This run uses the IHP SG13G2 PDK with a modified .lib file. The gates' delay, capacitance and power values were changed, so the results differ from those of the original IHP SG13G2. The other PDK files (.lef, .gds, wire RC) are unchanged.

$ cat src/rtl/temp_sensor_reg_bank.sv
`default_nettype none
// ============================================================================
// Module      : temp_sensor_reg_bank
// Description : Temperature sensor register bank with debounced hi/lo alarms.
//               Optional MAX_TEMP tracking via TEMP_SENSOR_MAX_TRACK_EN.
// Revision    : 1.0
// ============================================================================
module temp_sensor_reg_bank #(
    parameter int DATA_W   = 16,
    parameter int DEBOUNCE = 3
) (
    input  logic              clk,
    input  logic              reset,
    input  logic              write,
    input  logic              read,
    input  logic [2:0]        address,
    input  logic [DATA_W-1:0] data_in,
    output logic [DATA_W-1:0] data_out,
    output logic              rd_valid,
    input  logic              sample_valid,
    input  logic [DATA_W-1:0] sample_data,
    output logic              alarm_irq
);

    localparam logic [2:0]        c_addr_ctrl    = 3'd0;
    localparam logic [2:0]        c_addr_temp    = 3'd1;
    localparam logic [2:0]        c_addr_hi_thr  = 3'd2;
    localparam logic [2:0]        c_addr_lo_thr  = 3'd3;
    localparam logic [2:0]        c_addr_status  = 3'd4;
    localparam logic [2:0]        c_addr_cnt     = 3'd5;
    localparam logic [2:0]        c_addr_max     = 3'd6;
    localparam logic [2:0]        c_addr_scratch = 3'd7;
    localparam logic [3:0]        c_debounce     = 4'(DEBOUNCE);
    localparam logic [DATA_W-1:0] c_hi_thr_rst   = {1'b0, {(DATA_W-1){1'b1}}};

    logic              r_enable;
    logic              r_irq_en;
    logic [DATA_W-1:0] r_temp;
    logic [DATA_W-1:0] r_hi_thr;
    logic [DATA_W-1:0] r_lo_thr;
    logic [2:0]        r_status;
    logic [DATA_W-1:0] r_sample_cnt;
    logic [DATA_W-1:0] r_scratch;
    logic [3:0]        r_hi_cnt;
    logic [3:0]        r_lo_cnt;
    logic              r_prev_accept;

    logic              w_accept;
    logic              w_above;
    logic              w_below;
    logic [3:0]        w_hi_cnt_nxt;
    logic [3:0]        w_lo_cnt_nxt;
    logic [2:0]        w_status_set;
    logic [2:0]        w_status_clr;
    logic [DATA_W-1:0] w_max_rd;
    logic [DATA_W-1:0] w_rd_data;

    assign w_accept = sample_valid & r_enable;
    assign w_above  = $signed(sample_data) > $signed(r_hi_thr);
    assign w_below  = $signed(sample_data) < $signed(r_lo_thr);

    // Counters saturate at DEBOUNCE; in-range samples restart the count.
    always_comb begin
        w_hi_cnt_nxt = r_hi_cnt;
        w_lo_cnt_nxt = r_lo_cnt;
        if (!r_enable) begin
            w_hi_cnt_nxt = '0;
            w_lo_cnt_nxt = '0;
        end else if (w_accept) begin
            if (w_above)
                w_hi_cnt_nxt = (r_hi_cnt == c_debounce) ? r_hi_cnt : r_hi_cnt + 4'd1;
            else
                w_hi_cnt_nxt = '0;
            if (w_below)
                w_lo_cnt_nxt = (r_lo_cnt == c_debounce) ? r_lo_cnt : r_lo_cnt + 4'd1;
            else
                w_lo_cnt_nxt = '0;
        end
    end

    always_comb begin
        w_status_set    = '0;
        w_status_set[0] = w_accept & w_above & (w_hi_cnt_nxt == c_debounce);
        w_status_set[1] = w_accept & w_below & (w_lo_cnt_nxt == c_debounce);
        w_status_set[2] = w_accept & r_prev_accept;
        w_status_clr    = (write && address == c_addr_status) ? data_in[2:0] : 3'b000;
    end

`ifdef TEMP_SENSOR_MAX_TRACK_EN
    localparam logic [DATA_W-1:0] c_most_neg = {1'b1, {(DATA_W-1){1'b0}}};
    logic [DATA_W-1:0] r_max_temp;
    logic [DATA_W-1:0] w_max_base;

    // A write re-arms tracking; a sample in the same cycle competes with the re-armed value.
    assign w_max_base = (write && address == c_addr_max) ? c_most_neg : r_max_temp;

    always_ff @(posedge clk or posedge reset) begin
        if (reset)
            r_max_temp <= '0;
        else if (w_accept && ($signed(sample_data) > $signed(w_max_base)))
            r_max_temp <= sample_data;
        else
            r_max_temp <= w_max_base;
    end

    assign w_max_rd = r_max_temp;
`else
    assign w_max_rd = '0;
`endif

    always_comb begin
        w_rd_data = '0;
        case (address)
            c_addr_ctrl:    w_rd_data = {{(DATA_W-2){1'b0}}, r_irq_en, r_enable};
            c_addr_temp:    w_rd_data = r_temp;
            c_addr_hi_thr:  w_rd_data = r_hi_thr;
            c_addr_lo_thr:  w_rd_data = r_lo_thr;
            c_addr_status:  w_rd_data = {{(DATA_W-3){1'b0}}, r_status};
            c_addr_cnt:     w_rd_data = r_sample_cnt;
            c_addr_max:     w_rd_data = w_max_rd;
            c_addr_scratch: w_rd_data = r_scratch;
            default:        w_rd_data = '0;
        endcase
    end

    always_ff @(posedge clk or posedge reset) begin
        if (reset) begin
            r_enable      <= 1'b0;
            r_irq_en      <= 1'b0;
            r_temp        <= '0;
            r_hi_thr      <= c_hi_thr_rst;
            r_lo_thr      <= '0;
            r_status      <= '0;
            r_sample_cnt  <= '0;
            r_scratch     <= '0;
            r_hi_cnt      <= '0;
            r_lo_cnt      <= '0;
            r_prev_accept <= 1'b0;
            data_out      <= '0;
            rd_valid      <= 1'b0;
        end else begin
            if (write) begin
                case (address)
                    c_addr_ctrl: begin
                        r_enable <= data_in[0];
                        r_irq_en <= data_in[1];
                    end
                    c_addr_hi_thr:  r_hi_thr  <= data_in;
                    c_addr_lo_thr:  r_lo_thr  <= data_in;
                    c_addr_scratch: r_scratch <= data_in;
                    default: ;
                endcase
            end
            if (w_accept) begin
                r_temp       <= sample_data;
                r_sample_cnt <= r_sample_cnt + 1'b1;
            end
            r_status      <= (r_status & ~w_status_clr) | w_status_set;
            r_hi_cnt      <= w_hi_cnt_nxt;
            r_lo_cnt      <= w_lo_cnt_nxt;
            r_prev_accept <= w_accept;
            if (read)
                data_out <= w_rd_data;
            rd_valid <= read;
        end
    end

    assign alarm_irq = r_irq_en & (|r_status);

endmodule
`default_nettype wire
$ cat config.mk
export PLATFORM = ihp-sg13g2
export DESIGN_NAME = temp_sensor_reg_bank
export DESIGN_NICKNAME = d
export VERILOG_FILES = /design/src/rtl/temp_sensor_reg_bank.sv
export SDC_FILE = /design/constraint.sdc
export NUM_CORES = 1
export LEC_CHECK = 0
export BUFFER_PORTS_ARGS = -buffer_cell sg13g2_buf_2
export CORE_MARGIN = 20
export CORE_UTILIZATION = 50
export DETAILED_ROUTE_END_ITERATION = 16
export LIB_FILES = /design/modified/sg13g2_stdcell_typ_1p20V_25C.lib
export MAX_ROUTING_LAYER = Metal4
export PLACE_DENSITY = 0.74
export SYNTH_ARGS = -nofsm -noshare
export SYNTH_HDL_FRONTEND = slang
export SYNTH_SLANG_ARGS = --single-unit
$ cat constraint.sdc
create_clock -name clk -period 2.76 [get_ports clk]
set_input_delay 0.414 -clock clk [delete_from_list [all_inputs] [get_ports clk]]
set_output_delay 0.414 -clock clk [all_outputs]
set_load 0.05 [all_outputs]
$ cat ihp-sg13g2_excerpts/config.mk
# From ihp-sg13g2/config.mk (excerpt)
# A value set with ?= is a default, which the design's own settings replace.
export DONT_USE_CELLS += \
sg13g2_lgcp_1 \
sg13g2_sighold \
sg13g2_slgcp_1 \
sg13g2_dfrbp_2
export IO_PLACER_V ?= Metal2
export IO_PLACER_H ?= Metal3
export CORE_MARGIN ?= 17.5
export PLACE_DENSITY ?= 0.65
export MIN_ROUTING_LAYER    ?= Metal2
export MAX_ROUTING_LAYER    ?= Metal5
$ cat ihp-sg13g2_excerpts/tech.lef
# From ihp-sg13g2/lef/sg13g2_tech.lef (excerpt)
LAYER Metal2
  TYPE ROUTING ;
  DIRECTION VERTICAL ;
  PITCH 0.48 ;
  WIDTH 0.20 ;
END Metal2
LAYER Metal3
  TYPE ROUTING ;
  DIRECTION HORIZONTAL ;
  PITCH 0.42 ;
  WIDTH 0.20 ;
END Metal3
LAYER Metal4
  TYPE ROUTING ;
  DIRECTION VERTICAL ;
  PITCH 0.48 ;
  WIDTH 0.20 ;
END Metal4
LAYER Metal5
  TYPE ROUTING ;
  DIRECTION HORIZONTAL ;
  PITCH 0.42 ;
  WIDTH 0.20 ;
END Metal5
# From ihp-sg13g2/lef/sg13g2_stdcell.lef (excerpt)
SITE CoreSite
  CLASS CORE ;
  SIZE 0.48 BY 3.78 ;
END CoreSite
$ cat ihp-sg13g2_excerpts/setRC.tcl
# From ihp-sg13g2/setRC.tcl (excerpt)
# Resistance in kohm and capacitance in pF, per um of wire. Final timing uses extracted values instead.
set_layer_rc -layer Metal2 -resistance 2.53519E-03 -capacitance 1.69121E-04
set_layer_rc -layer Metal3 -resistance 1.54329E-03 -capacitance 1.82832E-04
set_layer_rc -layer Metal4 -resistance 6.31424E-04 -capacitance 1.66454E-04
set_layer_rc -layer Metal5 -resistance 6.84051E-04 -capacitance 8.57431E-05
set_wire_rc -signal -resistance 2.07259E-03 -capacitance 1.73072E-04
set_wire_rc -clock -resistance 2.48603E-03 -capacitance 1.44812E-04
$ cat ihp-sg13g2_excerpts/modified/cells.lib
/* modified .lib: these are not the original PDK's values */
/* An excerpt, not the whole library; the values are the modified ones that the flow read. Cells:
   for some kinds of gate, the type with the most total area after synthesis of run 1. It also
   covers part of the worst setup path after layout of run 1. Some of that path's arcs have their
   delay table, with only the index points near the path's slews and loads. Where several tables fit
   an arc's edges, the slowest sets its delay; tables that set no delay on this path are left out.
   The other tables are samples, cut to their first index points. Other cells, attributes and tables
   are omitted. */
/* /design/modified/sg13g2_stdcell_typ_1p20V_25C.lib (modified) */
library (sg13g2_stdcell_typ_1p20V_25C) {
  delay_model : table_lookup;
  capacitive_load_unit (1,pf);
  leakage_power_unit : "1pW";
  time_unit : "1ns";
  voltage_unit : "1V";
  nom_voltage : 1.2;
  power_lut_template (POWER_7x7ds1) {
    variable_1 : input_transition_time;
    variable_2 : total_output_net_capacitance;
  }
  lu_table_template (TIMING_DELAY_7x7ds1) {
    variable_1 : input_net_transition;
    variable_2 : total_output_net_capacitance;
  }
  power_lut_template (passive_POWER_7x1ds1) {
    variable_1 : input_transition_time;
  }
  cell (sg13g2_a221oi_1) {
    area : 14.5152;
    pin (Y) {
      direction : "output";
      function : "!((A1*A2)+(B1*B2)+C1)";
      timing () {
        related_pin : "A1";
        timing_sense : negative_unate;
        timing_type : combinational;
        when : "(A2 * !B1 * !B2 * !C1)";
        cell_fall (TIMING_DELAY_7x7ds1) {
          index_1 ("0.0966, 0.174");
          index_2 ("0.001, 0.0234");
          values ( \
            "0.0751904, 0.16643", \
            "0.0960783, 0.199538" \
          );
        }
      }
    }
    pin (A1) {
      direction : "input";
      capacitance : 0.00240291;
      rise_capacitance : 0.00238241;
      fall_capacitance : 0.0024234;
    }
    pin (A2) {
      direction : "input";
      capacitance : 0.002432;
      rise_capacitance : 0.00247112;
      fall_capacitance : 0.00239289;
    }
    pin (B1) {
      direction : "input";
      capacitance : 0.00236887;
      rise_capacitance : 0.00236213;
      fall_capacitance : 0.00237561;
    }
    pin (B2) {
      direction : "input";
      capacitance : 0.00244668;
      rise_capacitance : 0.00249905;
      fall_capacitance : 0.00239431;
    }
    pin (C1) {
      direction : "input";
      capacitance : 0.00231328;
      rise_capacitance : 0.00237603;
      fall_capacitance : 0.00225053;
    }
  }
  cell (sg13g2_a22oi_1) {
    area : 10.8486;
    cell_leakage_power : 180.525;
    pin (Y) {
      direction : "output";
      function : "!((A1*A2)+(B1*B2))";
    }
    pin (A1) {
      direction : "input";
      capacitance : 0.00251392;
      rise_capacitance : 0.00249526;
      fall_capacitance : 0.00253259;
    }
    pin (A2) {
      direction : "input";
      capacitance : 0.00250751;
      rise_capacitance : 0.00254912;
      fall_capacitance : 0.00246591;
    }
    pin (B1) {
      direction : "input";
      capacitance : 0.00246067;
      rise_capacitance : 0.00257179;
      fall_capacitance : 0.00234957;
    }
    pin (B2) {
      direction : "input";
      capacitance : 0.00244247;
      rise_capacitance : 0.00249382;
      fall_capacitance : 0.00239112;
    }
  }
  cell (sg13g2_and3_1) {
    area : 12.7008;
    cell_leakage_power : 137.862;
    pin (X) {
      direction : "output";
      function : "(A*B*C)";
      timing () {
        related_pin : "A";
        timing_sense : positive_unate;
        timing_type : combinational;
        cell_rise (TIMING_DELAY_7x7ds1) {
          index_1 ("0.0186, 0.0966, 0.174");
          index_2 ("0.001, 0.0234, 0.039");
          values ( \
            "0.0512432, 0.0943396, 0.119398", \
            "0.069369, 0.112756, 0.137979", \
            "0.0825639, 0.126826, 0.152062" \
          );
        }
      }
    }
    pin (A) {
      direction : "input";
      capacitance : 0.00202858;
      rise_capacitance : 0.00202288;
      fall_capacitance : 0.00203426;
    }
    pin (B) {
      direction : "input";
      capacitance : 0.00201153;
      rise_capacitance : 0.00204522;
      fall_capacitance : 0.00197783;
    }
    pin (C) {
      direction : "input";
      capacitance : 0.00201798;
      rise_capacitance : 0.00206129;
      fall_capacitance : 0.00197468;
    }
  }
  cell (sg13g2_buf_1) {
    area : 7.2576;
    cell_leakage_power : 115.833;
    pin (X) {
      direction : "output";
      function : "A";
    }
    pin (A) {
      direction : "input";
      capacitance : 0.00228602;
      rise_capacitance : 0.00231566;
      fall_capacitance : 0.00225639;
    }
  }
  cell (sg13g2_buf_2) {
    area : 9.072;
    pin (X) {
      direction : "output";
      function : "A";
      timing () {
        related_pin : "A";
        timing_sense : positive_unate;
        timing_type : combinational;
        cell_rise (TIMING_DELAY_7x7ds1) {
          index_1 ("0.0186, 0.0966");
          index_2 ("0.001, 0.0468, 0.078");
          values ( \
            "0.0521435, 0.117368, 0.158069", \
            "0.0869628, 0.153192, 0.193849" \
          );
        }
      }
    }
    pin (A) {
      direction : "input";
      capacitance : 0.00264545;
      rise_capacitance : 0.00268963;
      fall_capacitance : 0.00260128;
    }
  }
  cell (sg13g2_dfrbpq_1) {
    area : 48.9888;
    cell_leakage_power : 408.413;
    pin (Q) {
      direction : "output";
      function : "IQ";
      timing () {
        related_pin : "CLK";
        timing_sense : non_unate;
        timing_type : rising_edge;
        cell_rise (TIMING_DELAY_7x7ds1) {
          index_1 ("0.0186, 0.0966, 0.174");
          index_2 ("0.001, 0.0234");
          values ( \
            "0.131302, 0.186107", \
            "0.162862, 0.21815", \
            "0.184424, 0.23961" \
          );
        }
      }
    }
    pin (CLK) {
      direction : "input";
      capacitance : 0.00296356;
      rise_capacitance : 0.0031772;
      fall_capacitance : 0.0027143;
      internal_power () {
        rise_power (passive_POWER_7x1ds1) {
          index_1 ("0.0186, 0.0966");
          values ( \
            "0.0110468, 0.0106605" \
          );
        }
      }
    }
    pin (D) {
      direction : "input";
      capacitance : 0.00151899;
      rise_capacitance : 0.0015082;
      fall_capacitance : 0.0015298;
    }
    pin (RESET_B) {
      direction : "input";
      capacitance : 0.00544273;
      rise_capacitance : 0.00545335;
      fall_capacitance : 0.00543387;
    }
    ff (IQ,IQN) {
      clear : "RESET_B'";
      clocked_on : "CLK";
      next_state : "D";
    }
  }
  cell (sg13g2_inv_1) {
    area : 5.4432;
    cell_leakage_power : 78.754;
    pin (Y) {
      direction : "output";
      function : "!(A)";
      timing () {
        related_pin : "A";
        timing_sense : negative_unate;
        timing_type : combinational;
        cell_rise (TIMING_DELAY_7x7ds1) {
          index_1 ("0.0186, 0.0966, 0.174");
          index_2 ("0.001, 0.0234, 0.039");
          values ( \
            "0.020976, 0.0865948, 0.1307", \
            "0.0406301, 0.129927, 0.175789", \
            "0.0504485, 0.164251, 0.215462" \
          );
        }
      }
    }
    pin (A) {
      direction : "input";
      capacitance : 0.00260938;
      rise_capacitance : 0.00265647;
      fall_capacitance : 0.0025623;
    }
  }
  cell (sg13g2_mux2_1) {
    area : 18.144;
    cell_leakage_power : 236.485;
    pin (X) {
      direction : "output";
      function : "(!S*A0)+(S*A1)";
      timing () {
        related_pin : "A0";
        timing_sense : positive_unate;
        timing_type : combinational;
        cell_rise (TIMING_DELAY_7x7ds1) {
          index_1 ("0.0186, 0.0966, 0.174");
          index_2 ("0.001, 0.0234, 0.039");
          values ( \
            "0.0489904, 0.092782, 0.120308", \
            "0.0710123, 0.11501, 0.142596", \
            "0.0859981, 0.13055, 0.158224" \
          );
        }
      }
      internal_power () {
        related_pin : "S";
        rise_power (POWER_7x7ds1) {
          index_1 ("0.0186, 0.0966");
          index_2 ("0.001, 0.0234, 0.039");
          values ( \
            "0.00499222, 0.00520155, 0.00521668", \
            "0.00494199, 0.0051407, 0.00517282" \
          );
        }
      }
    }
    pin (A0) {
      direction : "input";
      capacitance : 0.00261372;
      rise_capacitance : 0.00265363;
      fall_capacitance : 0.0025738;
    }
    pin (A1) {
      direction : "input";
      capacitance : 0.00271153;
      rise_capacitance : 0.00275129;
      fall_capacitance : 0.00267178;
    }
    pin (S) {
      direction : "input";
      capacitance : 0.00474729;
      rise_capacitance : 0.00479079;
      fall_capacitance : 0.00470379;
    }
  }
  cell (sg13g2_nand2_1) {
    area : 7.2576;
    cell_leakage_power : 68.2463;
    pin (Y) {
      direction : "output";
      function : "!(A*B)";
    }
    pin (A) {
      direction : "input";
      capacitance : 0.00225103;
      rise_capacitance : 0.00228356;
      fall_capacitance : 0.00221849;
    }
    pin (B) {
      direction : "input";
      capacitance : 0.00232293;
      rise_capacitance : 0.0024149;
      fall_capacitance : 0.00223096;
    }
  }
  cell (sg13g2_nand2b_1) {
    area : 9.072;
    pin (Y) {
      direction : "output";
      function : "!(!A_N*B)";
      timing () {
        related_pin : "B";
        timing_sense : negative_unate;
        timing_type : combinational;
        cell_fall (TIMING_DELAY_7x7ds1) {
          index_1 ("0.0186, 0.0966");
          index_2 ("0.001, 0.0234");
          values ( \
            "0.0321771, 0.11263", \
            "0.0519937, 0.142771" \
          );
        }
      }
    }
    pin (A_N) {
      direction : "input";
      capacitance : 0.0017489;
      rise_capacitance : 0.00177224;
      fall_capacitance : 0.00172556;
    }
    pin (B) {
      direction : "input";
      capacitance : 0.00235979;
      rise_capacitance : 0.00245209;
      fall_capacitance : 0.00226749;
    }
  }
  cell (sg13g2_nor2_1) {
    area : 7.2576;
    cell_leakage_power : 96.1913;
    pin (Y) {
      direction : "output";
      function : "!(A+B)";
      timing () {
        related_pin : "B";
        timing_sense : negative_unate;
        timing_type : combinational;
        cell_fall (TIMING_DELAY_7x7ds1) {
          index_1 ("0.0186, 0.0966, 0.174");
          index_2 ("0.001, 0.0234");
          values ( \
            "0.0122857, 0.0412947", \
            "0.02419, 0.0670774", \
            "0.0305444, 0.0863279" \
          );
        }
      }
    }
    pin (A) {
      direction : "input";
      capacitance : 0.00334475;
      rise_capacitance : 0.0033134;
      fall_capacitance : 0.0033761;
    }
    pin (B) {
      direction : "input";
      capacitance : 0.00321097;
      rise_capacitance : 0.00329205;
      fall_capacitance : 0.00312987;
    }
  }
  cell (sg13g2_o21ai_1) {
    area : 9.072;
    cell_leakage_power : 187.427;
    pin (Y) {
      direction : "output";
      function : "!((A1+A2)*B1)";
      timing () {
        related_pin : "A1";
        timing_sense : negative_unate;
        timing_type : combinational;
        cell_rise (TIMING_DELAY_7x7ds1) {
          index_1 ("0.0186, 0.0966, 0.174, 0.3294");
          index_2 ("0.001, 0.0234, 0.039");
          values ( \
            "0.0454522, 0.152066, 0.225069", \
            "0.0648368, 0.174102, 0.247297", \
            "0.0774411, 0.19296, 0.266423", \
            "0.0953224, 0.227474, 0.304022" \
          );
        }
      }
      internal_power () {
        related_pin : "B1";
        rise_power (POWER_7x7ds1) {
          index_1 ("0.0186, 0.0966");
          index_2 ("0.001, 0.0234");
          values ( \
            "0.00124282, 0.0016197", \
            "0.00113027, 0.00144649" \
          );
        }
      }
    }
    pin (A1) {
      direction : "input";
      capacitance : 0.00337155;
      rise_capacitance : 0.00346418;
      fall_capacitance : 0.00327892;
    }
    pin (A2) {
      direction : "input";
      capacitance : 0.0033406;
      rise_capacitance : 0.00352754;
      fall_capacitance : 0.00315366;
    }
    pin (B1) {
      direction : "input";
      capacitance : 0.00320963;
      rise_capacitance : 0.00329962;
      fall_capacitance : 0.00311964;
    }
  }
  cell (sg13g2_or2_1) {
    area : 9.072;
    cell_leakage_power : 193.024;
    pin (X) {
      direction : "output";
      function : "(A+B)";
      timing () {
        related_pin : "A";
        timing_sense : positive_unate;
        timing_type : combinational;
        cell_fall (TIMING_DELAY_7x7ds1) {
          index_1 ("0.0186, 0.0966");
          index_2 ("0.001, 0.0234");
          values ( \
            "0.0862373, 0.14636", \
            "0.113542, 0.174429" \
          );
        }
      }
    }
    pin (A) {
      direction : "input";
      capacitance : 0.00254281;
      rise_capacitance : 0.00253308;
      fall_capacitance : 0.00255254;
    }
    pin (B) {
      direction : "input";
      capacitance : 0.00236603;
      rise_capacitance : 0.00241943;
      fall_capacitance : 0.00231263;
    }
  }
  cell (sg13g2_xor2_1) {
    area : 14.5152;
    cell_leakage_power : 160.791;
    pin (X) {
      direction : "output";
      function : "(A^B)";
      timing () {
        related_pin : "A";
        timing_sense : non_unate;
        timing_type : combinational;
        cell_rise (TIMING_DELAY_7x7ds1) {
          index_1 ("0.0186, 0.0966");
          index_2 ("0.001, 0.0234");
          values ( \
            "0.0581389, 0.18876", \
            "0.0864662, 0.221529" \
          );
        }
      }
    }
    pin (A) {
      direction : "input";
      capacitance : 0.0053431;
      rise_capacitance : 0.00540669;
      fall_capacitance : 0.0052795;
    }
    pin (B) {
      direction : "input";
      capacitance : 0.00477612;
      rise_capacitance : 0.0048516;
      fall_capacitance : 0.00470064;
    }
  }
}
# results with the modified .lib
### Yosys cells after proc, flatten, opt, wreduce, memory -nomap -nowiden

Cells that the tools add are included.

* flip-flop bits (word level): 111
* bits of input ports: 40
* output and inout bits: 18
* logic and storage cells: 56

* add/sub/neg operators: 3
* magnitude comparators: 2
* eq/ne operators: 11
* multiplexer cells: 10
* bitwise operators: 10
* reduce and logical (&&, ||, !) cells: 7

Operators with widths (number)
* 16-bit one-hot mux with 8 select lines: 1
* 4-bit two-way mux: 8
* 16-bit by 1-bit adder with 16-bit output (second input constant): 1
* 4-bit by 2-bit == test with 1-bit output (second input constant): 4
* 16-bit > comparator: 1
* 16-bit less-than comparator: 1
* 3-bit == test (second input constant): 4
* 4-bit by 1-bit adder with 4-bit output (second input constant): 2
* 2-bit AND reduction: 4
* 1-bit AND: 7
* 3-bit by 2-bit == test with 1-bit output (second input constant): 2
* 3-bit AND: 1
* 3-bit by 1-bit == test with 1-bit output (second input constant): 1
* 3-bit logical NOT: 1
* 3-bit two-way mux: 1
* 3-bit inverter: 1
* 3-bit bitwise OR: 1
* 3-bit OR reduction: 1
* 1-bit logical AND: 1

### Logic depth before layout (Yosys ltp)

Gate-level depths: netlist of run 1.

* word-level depth: 8
* mapped depth: 11
* depth with buffers taken out: 8

### Worst setup path after synthesis of run 1

No wires, ideal clock.

* path type: input port to flip-flop
* start: input sample_valid
* end: register r_sample_cnt[15]
* library setup time: 0.102 ns
* arrival time: 1.216 ns
* data required time: 2.658 ns
* slack: 1.441 ns
* cell stages on the path: 11
* path buffers: 3
* cells stage by stage: buf_8 and4_1 buf_8 nand4_1 buf_4 nor3_2 and3_1 and2_2 and2_2 nand3_1 xnor2_1

* cells in the longest elaborated chain, start to end: 1

RTL lines
* start: declaration: RTL line 20 `input logic sample_valid,`
* 1-bit AND: RTL line 58 `assign w_accept = sample_valid & r_enable;`
* end signal: assignment: RTL line 156 `r_sample_cnt <= r_sample_cnt + 1'b1;`
* end: declaration: RTL line 42 `logic [DATA_W-1:0] r_sample_cnt;`

No other way between the ends.
A chain may end at the register's enable or synchronous reset.

### Worst setup path after layout of run 1

* start: input sample_data[4]
* end: register r_lo_cnt[3]

* cells in the longest elaborated chain, start to end: 4

RTL lines
* start: declaration: RTL line 21 `input logic [DATA_W-1:0] sample_data,`
* 16-bit less-than comparator: RTL line 60 `assign w_below = $signed(sample_data) < $signed(r_lo_thr);`
* 4-bit two-way mux: RTL line 74 `if (w_below)`
* 4-bit two-way mux: RTL line 69 `end else if (w_accept) begin`
* 4-bit two-way mux: RTL line 66 `if (!r_enable) begin`
* named net w_lo_cnt_nxt[3]: RTL line 52 `logic [3:0] w_lo_cnt_nxt;`
* end signal: assignment: RTL line 160 `r_lo_cnt <= w_lo_cnt_nxt;`
* end: declaration: RTL line 45 `logic [3:0] r_lo_cnt;`

The timed path passes the listed nets, and every way through them passes these cells.

### Use of the excerpt's cells after synthesis of run 1

Cells by type
* dfrbpq_1: number 111, area 5437.8 um2
* mux2_1: number 58, area 1052.4 um2
* o21ai_1: number 53, area 480.8 um2
* nand2_1: number 54, area 391.9 um2
* xor2_1: number 17, area 246.8 um2
* nor2_1: number 33, area 239.5 um2
* a22oi_1: number 21, area 227.8 um2
* nand2b_1: number 19, area 172.4 um2
* buf_1: number 21, area 152.4 um2
* inv_1: number 26, area 141.5 um2
* a221oi_1: number 6, area 87.1 um2
* or2_1: number 7, area 63.5 um2
* and3_1: number 4, area 50.8 um2
* buf_2: number 3, area 27.2 um2
* other types (17): number 112, area 1536.8 um2
* all cells: number 545, area 10308.6 um2

### Worst setup path after layout of run 1, arc by arc

Loads are pin plus wire capacitance. Wire resistance can move a delay away from a plain table lookup.

* path type: input port to flip-flop
* input arrival: 0.4140 ns

Arcs
* buf_2: timing arc A -> X, transitions rise -> rise, input wire delay 0.0001 ns, input slew 0.0002 ns, output load 0.0216 pF, cell delay 0.0730 ns, arrival at the output 0.4871 ns
* nand2b_1: timing arc B -> Y, transitions rise -> fall, input wire delay 0.0002 ns, input slew 0.0493 ns, output load 0.0088 pF, cell delay 0.0695 ns, arrival at the output 0.5568 ns
* a221oi_1: timing arc B1 -> Y, transitions fall -> rise, input wire delay 0.0001 ns, input slew 0.0553 ns, output load 0.0042 pF, cell delay 0.1178 ns, arrival at the output 0.6746 ns
* a221oi_1: timing arc A1 -> Y, transitions rise -> fall, input wire delay 0.0000 ns, input slew 0.1035 ns, output load 0.0113 pF, cell delay 0.1195 ns, arrival at the output 0.7942 ns
* o21ai_1: timing arc A1 -> Y, transitions fall -> rise, input wire delay 0.0003 ns, input slew 0.1004 ns, output load 0.0102 pF, cell delay 0.1106 ns, arrival at the output 0.9051 ns
* nor2_1: timing arc B -> Y, transitions rise -> fall, input wire delay 0.0001 ns, input slew 0.0926 ns, output load 0.0043 pF, cell delay 0.0298 ns, arrival at the output 0.9350 ns
* a221oi_1: timing arc B1 -> Y, transitions fall -> rise, input wire delay 0.0000 ns, input slew 0.0218 ns, output load 0.0367 pF, cell delay 0.3560 ns, arrival at the output 1.2911 ns
* a21oi_1: timing arc A2 -> Y, transitions rise -> fall, input wire delay 0.0007 ns, input slew 0.4347 ns, output load 0.0033 pF, cell delay 0.1260 ns, arrival at the output 1.4178 ns
* or2_1: timing arc A -> X, transitions fall -> fall, input wire delay 0.0000 ns, input slew 0.0772 ns, output load 0.0027 pF, cell delay 0.1114 ns, arrival at the output 1.5292 ns

* arrival time: 1.5292 ns
* data required time: 2.9354 ns
* slack: 1.4062 ns

# results with the modified .lib
==> results of run 1 <==
## per-stage QoR
step	worst slack, ns	power (mW)
after global placement	1.21	3.29
final	1.41	4.32
after CTS	1.44	4.34
after global routing	1.34	4.48
after detailed placement	1.15	3.32
after floorplan	0.154	3.13
## worst max-delay path by stage
stage | start | to | cells after the start
2_1_floorplan | reset | data_out[0] | 1
3_3_place_gp | sample_data[11] | r_lo_cnt[3] | 9
3_5_place_dp | sample_data[4] | r_lo_cnt[3] | 9
4_1_cts | sample_data[4] | r_lo_cnt[3] | 9
5_1_grt | r_lo_thr[7] | r_lo_cnt[2] | 8
6_report | sample_data[4] | r_lo_cnt[3] | 9
## per-layer routing
layer / vias to the layer above / GRT usage, % / routed length (um)
Metal1: 2181 / - / -
Metal2: 2052 / 21.5 / 10500
Metal3: 130 / 12.7 / 8960
Metal4: 0 / 0.134 / 808
Metal5: - / - / 0
## worst max-delay path: stages
cell and delay (ns):
buf_2 0.07, nand2b_1 0.07, a221oi_1 0.12, a221oi_1 0.12, o21ai_1 0.11, nor2_1 0.03
a221oi_1 0.36, a21oi_1 0.13, or2_1 0.11
## flip-flops by register name (all words and copies together) (netlist names), 3 cells and up
| signal | flops |
|---|---|
| r_lo_thr | 16 |
| r_sample_cnt | 16 |
| r_lo_cnt | 4 |
| r_hi_cnt | 4 |
| r_temp | 16 |
| r_hi_thr | 16 |
| r_status | 3 |
| data_out | 16 |
| r_scratch | 16 |
## layout make-up
class / instances / share of cell area, %
clock buffers: 18 / 6.53
inverters: 26 / 1.22
multi-input cells: 379 / 38.2
flip-flops and latches: 111 / 46.8
repair buffers: 101 / 7.23
## placed cells by master (no fill, tap or decap), drive strengths merged, types with 3 or more instances in the layout
cell,instances
a21o,3
a21oi,21
a221oi,6
a22oi,21
and2,6
and3,4
buf,119
dfrbpq,111
inv,26
mux2,58
mux4,11
nand2,54
nand2b,19
nand3,9
nand4,9
nor2,33
nor2b,18
nor3,9
nor4,6
o21ai,53
or2,7
xnor2,12
xor2,17
## logic make-up after synthesis
family / count (synthesis) / share of synthesized area (%)
and+or+nand+nor: 177 / 14.8
buffers and inverters: 55 / 4.17
xor gates and xnor gates: 29 / 4.08
AOI/OAI and AO/OA: 104 / 9.94
muxes: 69 / 14.3
DFF: 111 / 52.7
## synthesized netlist by cell type (all sizes together) (7+ instances only)
| library cell | number |
|---|---|
| a22oi | 21 |
| mux2 | 58 |
| nor2 | 33 |
| a21oi | 21 |
| nand2 | 54 |
| inv | 26 |
| o21ai | 53 |
| nor2b | 18 |
| or2 | 7 |
| buf | 29 |
| nand4 | 9 |
| nand3 | 9 |
| mux4 | 11 |
| xor2 | 17 |
| xnor2 | 12 |
| nor3 | 9 |
| nand2b | 19 |
| dfrbpq | 111 |
## report_power, final
group | switching [mW] | internal [mW] | total [mW]
Clock | 0.449 | 0.558 | 1.01
Sequential | 0.157 | 2.59 | 2.74
Combinational | 0.342 | 0.226 | 0.568
==> impl_metrics.json, run 1 <==
{
  "yosysTopAreaCell": "dfrbpq_1",
  "p_leak_nw": 783,
  "tns_ns": 0,
  "drive_above_1_share_pct": 12.8,
  "die_h_um": 184,
  "cts_root_buffer": "buf_8",
  "drtAntennaViolNets": 0,
  "crit_arrival_ns": 1.53,
  "n_tap_cell": 0,
  "crit_type": "input port to flip-flop",
  "dp_cells": 617,
  "die_area_mm2": 0.0337,
  "setup.worst_path.start_class": "input port",
  "synthCells": 545,
  "regArea_mm2": 0.00544,
  "relSlewSlack_pct": 82.7,
  "chipWidth_um": 184,
  "seq_area_frac_synth_pct": 52.7,
  "r2r_slack_ns": 1.44,
  "r2r_end": "r_lo_cnt[3]",
  "violations": "max-fanout violations",
  "hold_depth": 2,
  "num_antenna_cells": 0,
  "path_clk_slew_ns": 0.03,
  "drv_fanout": 1,
  "netlist.area_leader.share_pct": 52.7,
  "multi_input_area_mm2": 0.00444,
  "drc_errors": 0,
  "wl_per_cell_um": 31.9,
  "cts_setup_buffers": 0,
  "min_to": "data_out[9]",
  "grt_pass1_vias": 4470,
  "hpwl_um": 15900,
  "whs_ns": 0.221,
  "syn_avg_cell_area_um2": 18.9,
  "ios": 58,
  "yosysWarnings": 1,
  "required_ns": 2.94,
  "cts_buffer_depth": 2,
  "r2r-start": "r_lo_thr[4]",
  "power.density_mw_per_mm2": 372,
  "r2r_cells": 8,
  "wirelength_um": 20300,
  "postCtsHoldBufs": 0,
  "core.rowCount": 37,
  "viasPerCell": 6.87,
  "worst_pin_slew_ns": 0.435,
  "io_buffers": 57,
  "fin_crit_ns": 1.35,
  "clock_sinks": 111,
  "final_util_pct": 58.1,
  "hold_path_class": "flip-flop to flip-flop",
  "final.fill_count": 1019,
  "period_share_pct": 49.0,
  "maxCapViolations": 0,
  "ir_drop_v": 0.0108,
  "finClkSkew_ns": 0.0110,
  "cts_resized": 0,
  "gr-usage-all-layers_pct": 11.5,
  "fin_nets": 676,
  "grt_overflow": 0,
  "htreeDepth": 4,
  "grt_max_degree": 17,
  "core_mm2": 0.0200,
  "antenna_found_initial": 0,
  "dr.first_iter.drc_count": 257,
  "ys_top_cells_by_area": "dfrbpq_1, mux2_1, o21ai_1, mux4_1, nand2_1",
  "syn_area_mm2": 0.0103,
  "drv_slew": 0,
  "fin_cells": 635,
  "outcome": "finished, violations left",
  "end_kind": "flip-flop",
  "hold_viol_final": 0,
  "rsz0062_at_grt": "false",
  "place_area_mm2": 0.0109,
  "design_area_mm2": 0.0116,
  "area_delta_synth_final_pct": 12.7,
  "grt_pass1_wl_um": 31400,
  "numCtsBuffers": 17,
  "critPathMaxFanout": 7,
  "start_util_pct": 51.5,
  "synth_flop_cell": "dfrbpq_1",
  "routed-via-count": 4363,
  "cts_tree": "built",
  "gp_congestion": 0.601,
  "hold_start": "data_out[9]",
  "drt-pass1-iter-count": 4,
  "clock_latency_ns": 0.28,
  "ys_seq_elements": 111,
  "synthDistinctLibCells": 31,
  "syn_nets": 585,
  "finalSetupViolCount": 0,
  "fmax_mhz": 739
}
(Power assumes the default switching activity.)
==> run 2, diff against run 1 <==
Clock period 2.76 ns to 1.11 ns, I/O delays scaled along.
# results with the modified .lib
==> run 2 against run 1 <==
  * The flow finishes with violations (max-fanout violations, negative setup slack)
  * Flip-flop and latch count unchanged
  * Clock power is 150% higher
  * Final area rose by 6.3%
  * Global-route usage rose by 0.30 points
  * Combinational power increased to 2.8 times the previous value
  * Hold slack got worse by 0.20 ns
  * Wire length grew 2.6%
  * Via count up 5.0%
  * Sequential share of layout area shrank 2.7 points
  * Clock skew up 0.021 ns
  * Setup slack worse by 1.5 ns
  * Critical endpoint is now r_lo_cnt[2]
  * Largest cell class unchanged
==> impl_metrics.json, run 2 (same netlist as run 1, synthesis figures left out) <==
{
  "drtAntennaViolNets": 0,
  "hold_path_class": "input port to flip-flop",
  "numCtsBuffers": 17,
  "violations": "max-fanout violations, negative setup slack",
  "tns_ns": -0.235,
  "start_util_pct": 51.5,
  "wirelength_um": 20800,
  "cts_root_buffer": "buf_8",
  "core_mm2": 0.0200,
  "hold_viol_final": 0,
  "crit_arrival_ns": 1.34,
  "path_clk_slew_ns": 0.03,
  "cts_buffer_depth": 2,
  "outcome": "finished, violations left",
  "gr-usage-all-layers_pct": 11.8,
  "die_h_um": 184,
  "fin_nets": 750,
  "finalSetupViolCount": 5,
  "die_area_mm2": 0.0337,
  "setup.worst_path.start_class": "flip-flop",
  "period_share_pct": 105,
  "clock_sinks": 111,
  "viasPerCell": 6.46,
  "core.rowCount": 37,
  "hpwl_um": 16100,
  "final_cell_mix": "dfrbpq_1, buf_2, buf_1",
  "relSlewSlack_pct": 88.8,
  "crit_type": "flip-flop to flip-flop",
  "layout_commonest_cell": "dfrbpq_1",
  "critPathMaxFanout": 5,
  "p_leak_nw": 726,
  "grt_pass1_wl_um": 32400,
  "final.fill_count": 986,
  "grt_overflow": 0,
  "io_buffers": 57,
  "worst_pin_slew_ns": 0.281,
  "drt-pass1-iter-count": 4,
  "dr.first_iter.drc_count": 285,
  "num_antenna_cells": 0,
  "chipWidth_um": 184,
  "n_tap_cell": 0,
  "clock_latency_ns": 0.29,
  "antenna_found_initial": 0,
  "grt_pass1_vias": 4795,
  "power.density_mw_per_mm2": 880,
  "wl_per_cell_um": 29.3,
  "gp_congestion": 0.602,
  "ir_drop_v": 0.00694,
  "maxCapViolations": 0,
  "multi_input_area_mm2": 0.00447,
  "metal3_length_um": 9220,
  "fin_crit_ns": 1.16,
  "htreeDepth": 4,
  "finClkSkew_ns": 0.0315,
  "wl_metal2_um": 10900,
  "ios": 58,
  "metal4WireLength_um": 647,
  "grt_max_degree": 17,
  "end_kind": "flip-flop",
  "setup_slack_ns": -0.0541,
  "fmax_mhz": 859,
  "drive_above_1_share_pct": 15.9,
  "drv_fanout": 1,
  "rsz0062_at_grt": "true",
  "required_ns": 1.29,
  "regArea_mm2": 0.00544,
  "routed-via-count": 4583,
  "area_delta_synth_final_pct": 19.9,
  "drv_slew": 0,
  "cts_tree": "built",
  "place_ws_ns": -0.133,
  "drc_errors": 0
}
## run 2: changes by cell type in the layout (fill, tap and decap cells not counted), sizes merged
cell,delta
buf,+62
dlygate4sd3,+12
## run 2: worst max-delay path, cell delays in order, from the launching register on
cell and delay (ns):
dfrbpq_2 0.17, xor2_1 0.11, nor4_2 0.11, nand4_1 0.16, o21ai_1 0.12, nor2_1 0.03, a221oi_1 0.11, buf_2 0.12
a21o_1 0.10, o21ai_1 0.03
## run 2: timing repair
item                       in CTS  in global routing
pin swaps                       6                 11
setup endpoints to repair       6                 10
hold buffers                    2                 10
resized for setup               3                  5
cloned                          0                  0
hold endpoints to repair        2                 23
setup buffers                   1                  1
## run 2: final cells by class
cell class	count	area share (%)
Sequential cell	111	44.1
Multi-Input combinational cell	379	36.2
Timing Repair Buffer	175	12.5
Inverter	26	1.19
Clock buffer	18	6.14
## run 2: per-layer routing
layer	part of all wire [%]	up-vias	GRT usage [%]
Metal2	53	2133	21.4
Metal5	0	-	-
Metal3	44	107	13.6
Metal1	-	2343	-
Metal4	3.1	0	0.0670
## run 2: metrics by stage
step | cells | hold WS, ns | cell area, um^2 | power, mW | utilization, %
floorplan | 545 | 0.194 | 10300 | 7.74 | -
global placement | 676 | 0.216 | 11300 | 8.26 | 56.7
detailed placement | 677 | 0.218 | 11400 | 8.34 | 56.8
CTS | 698 | 0.000166 | 12200 | 10.9 | 60.8
global route | 709 | 0.00519 | 12400 | 11.3 | 61.8
finish | 709 | 0.0240 | 12400 | 10.9 | 61.8
## run 2: path summary, 6_finish.rpt
kind	to	slack [ns]	depth (start not counted)	start
max in group asynchronous	r_lo_thr[0]	0.48	5	reset
min reg2reg	data_out[9]	0.22	2	data_out[9]
max reg2reg	r_lo_cnt[2]	-0.05	9	r_lo_thr[13]
min	r_hi_thr[0]	0.02	2	data_in[0]
min in group asynchronous	r_scratch[9]	0.23	3	reset
max	r_lo_cnt[2]	-0.05	9	r_lo_thr[13]
## run 2: where the power goes
part           internal [mW]  switching, mW
clock network           1.39           1.13
logic                  0.639          0.934
registers               6.43          0.346
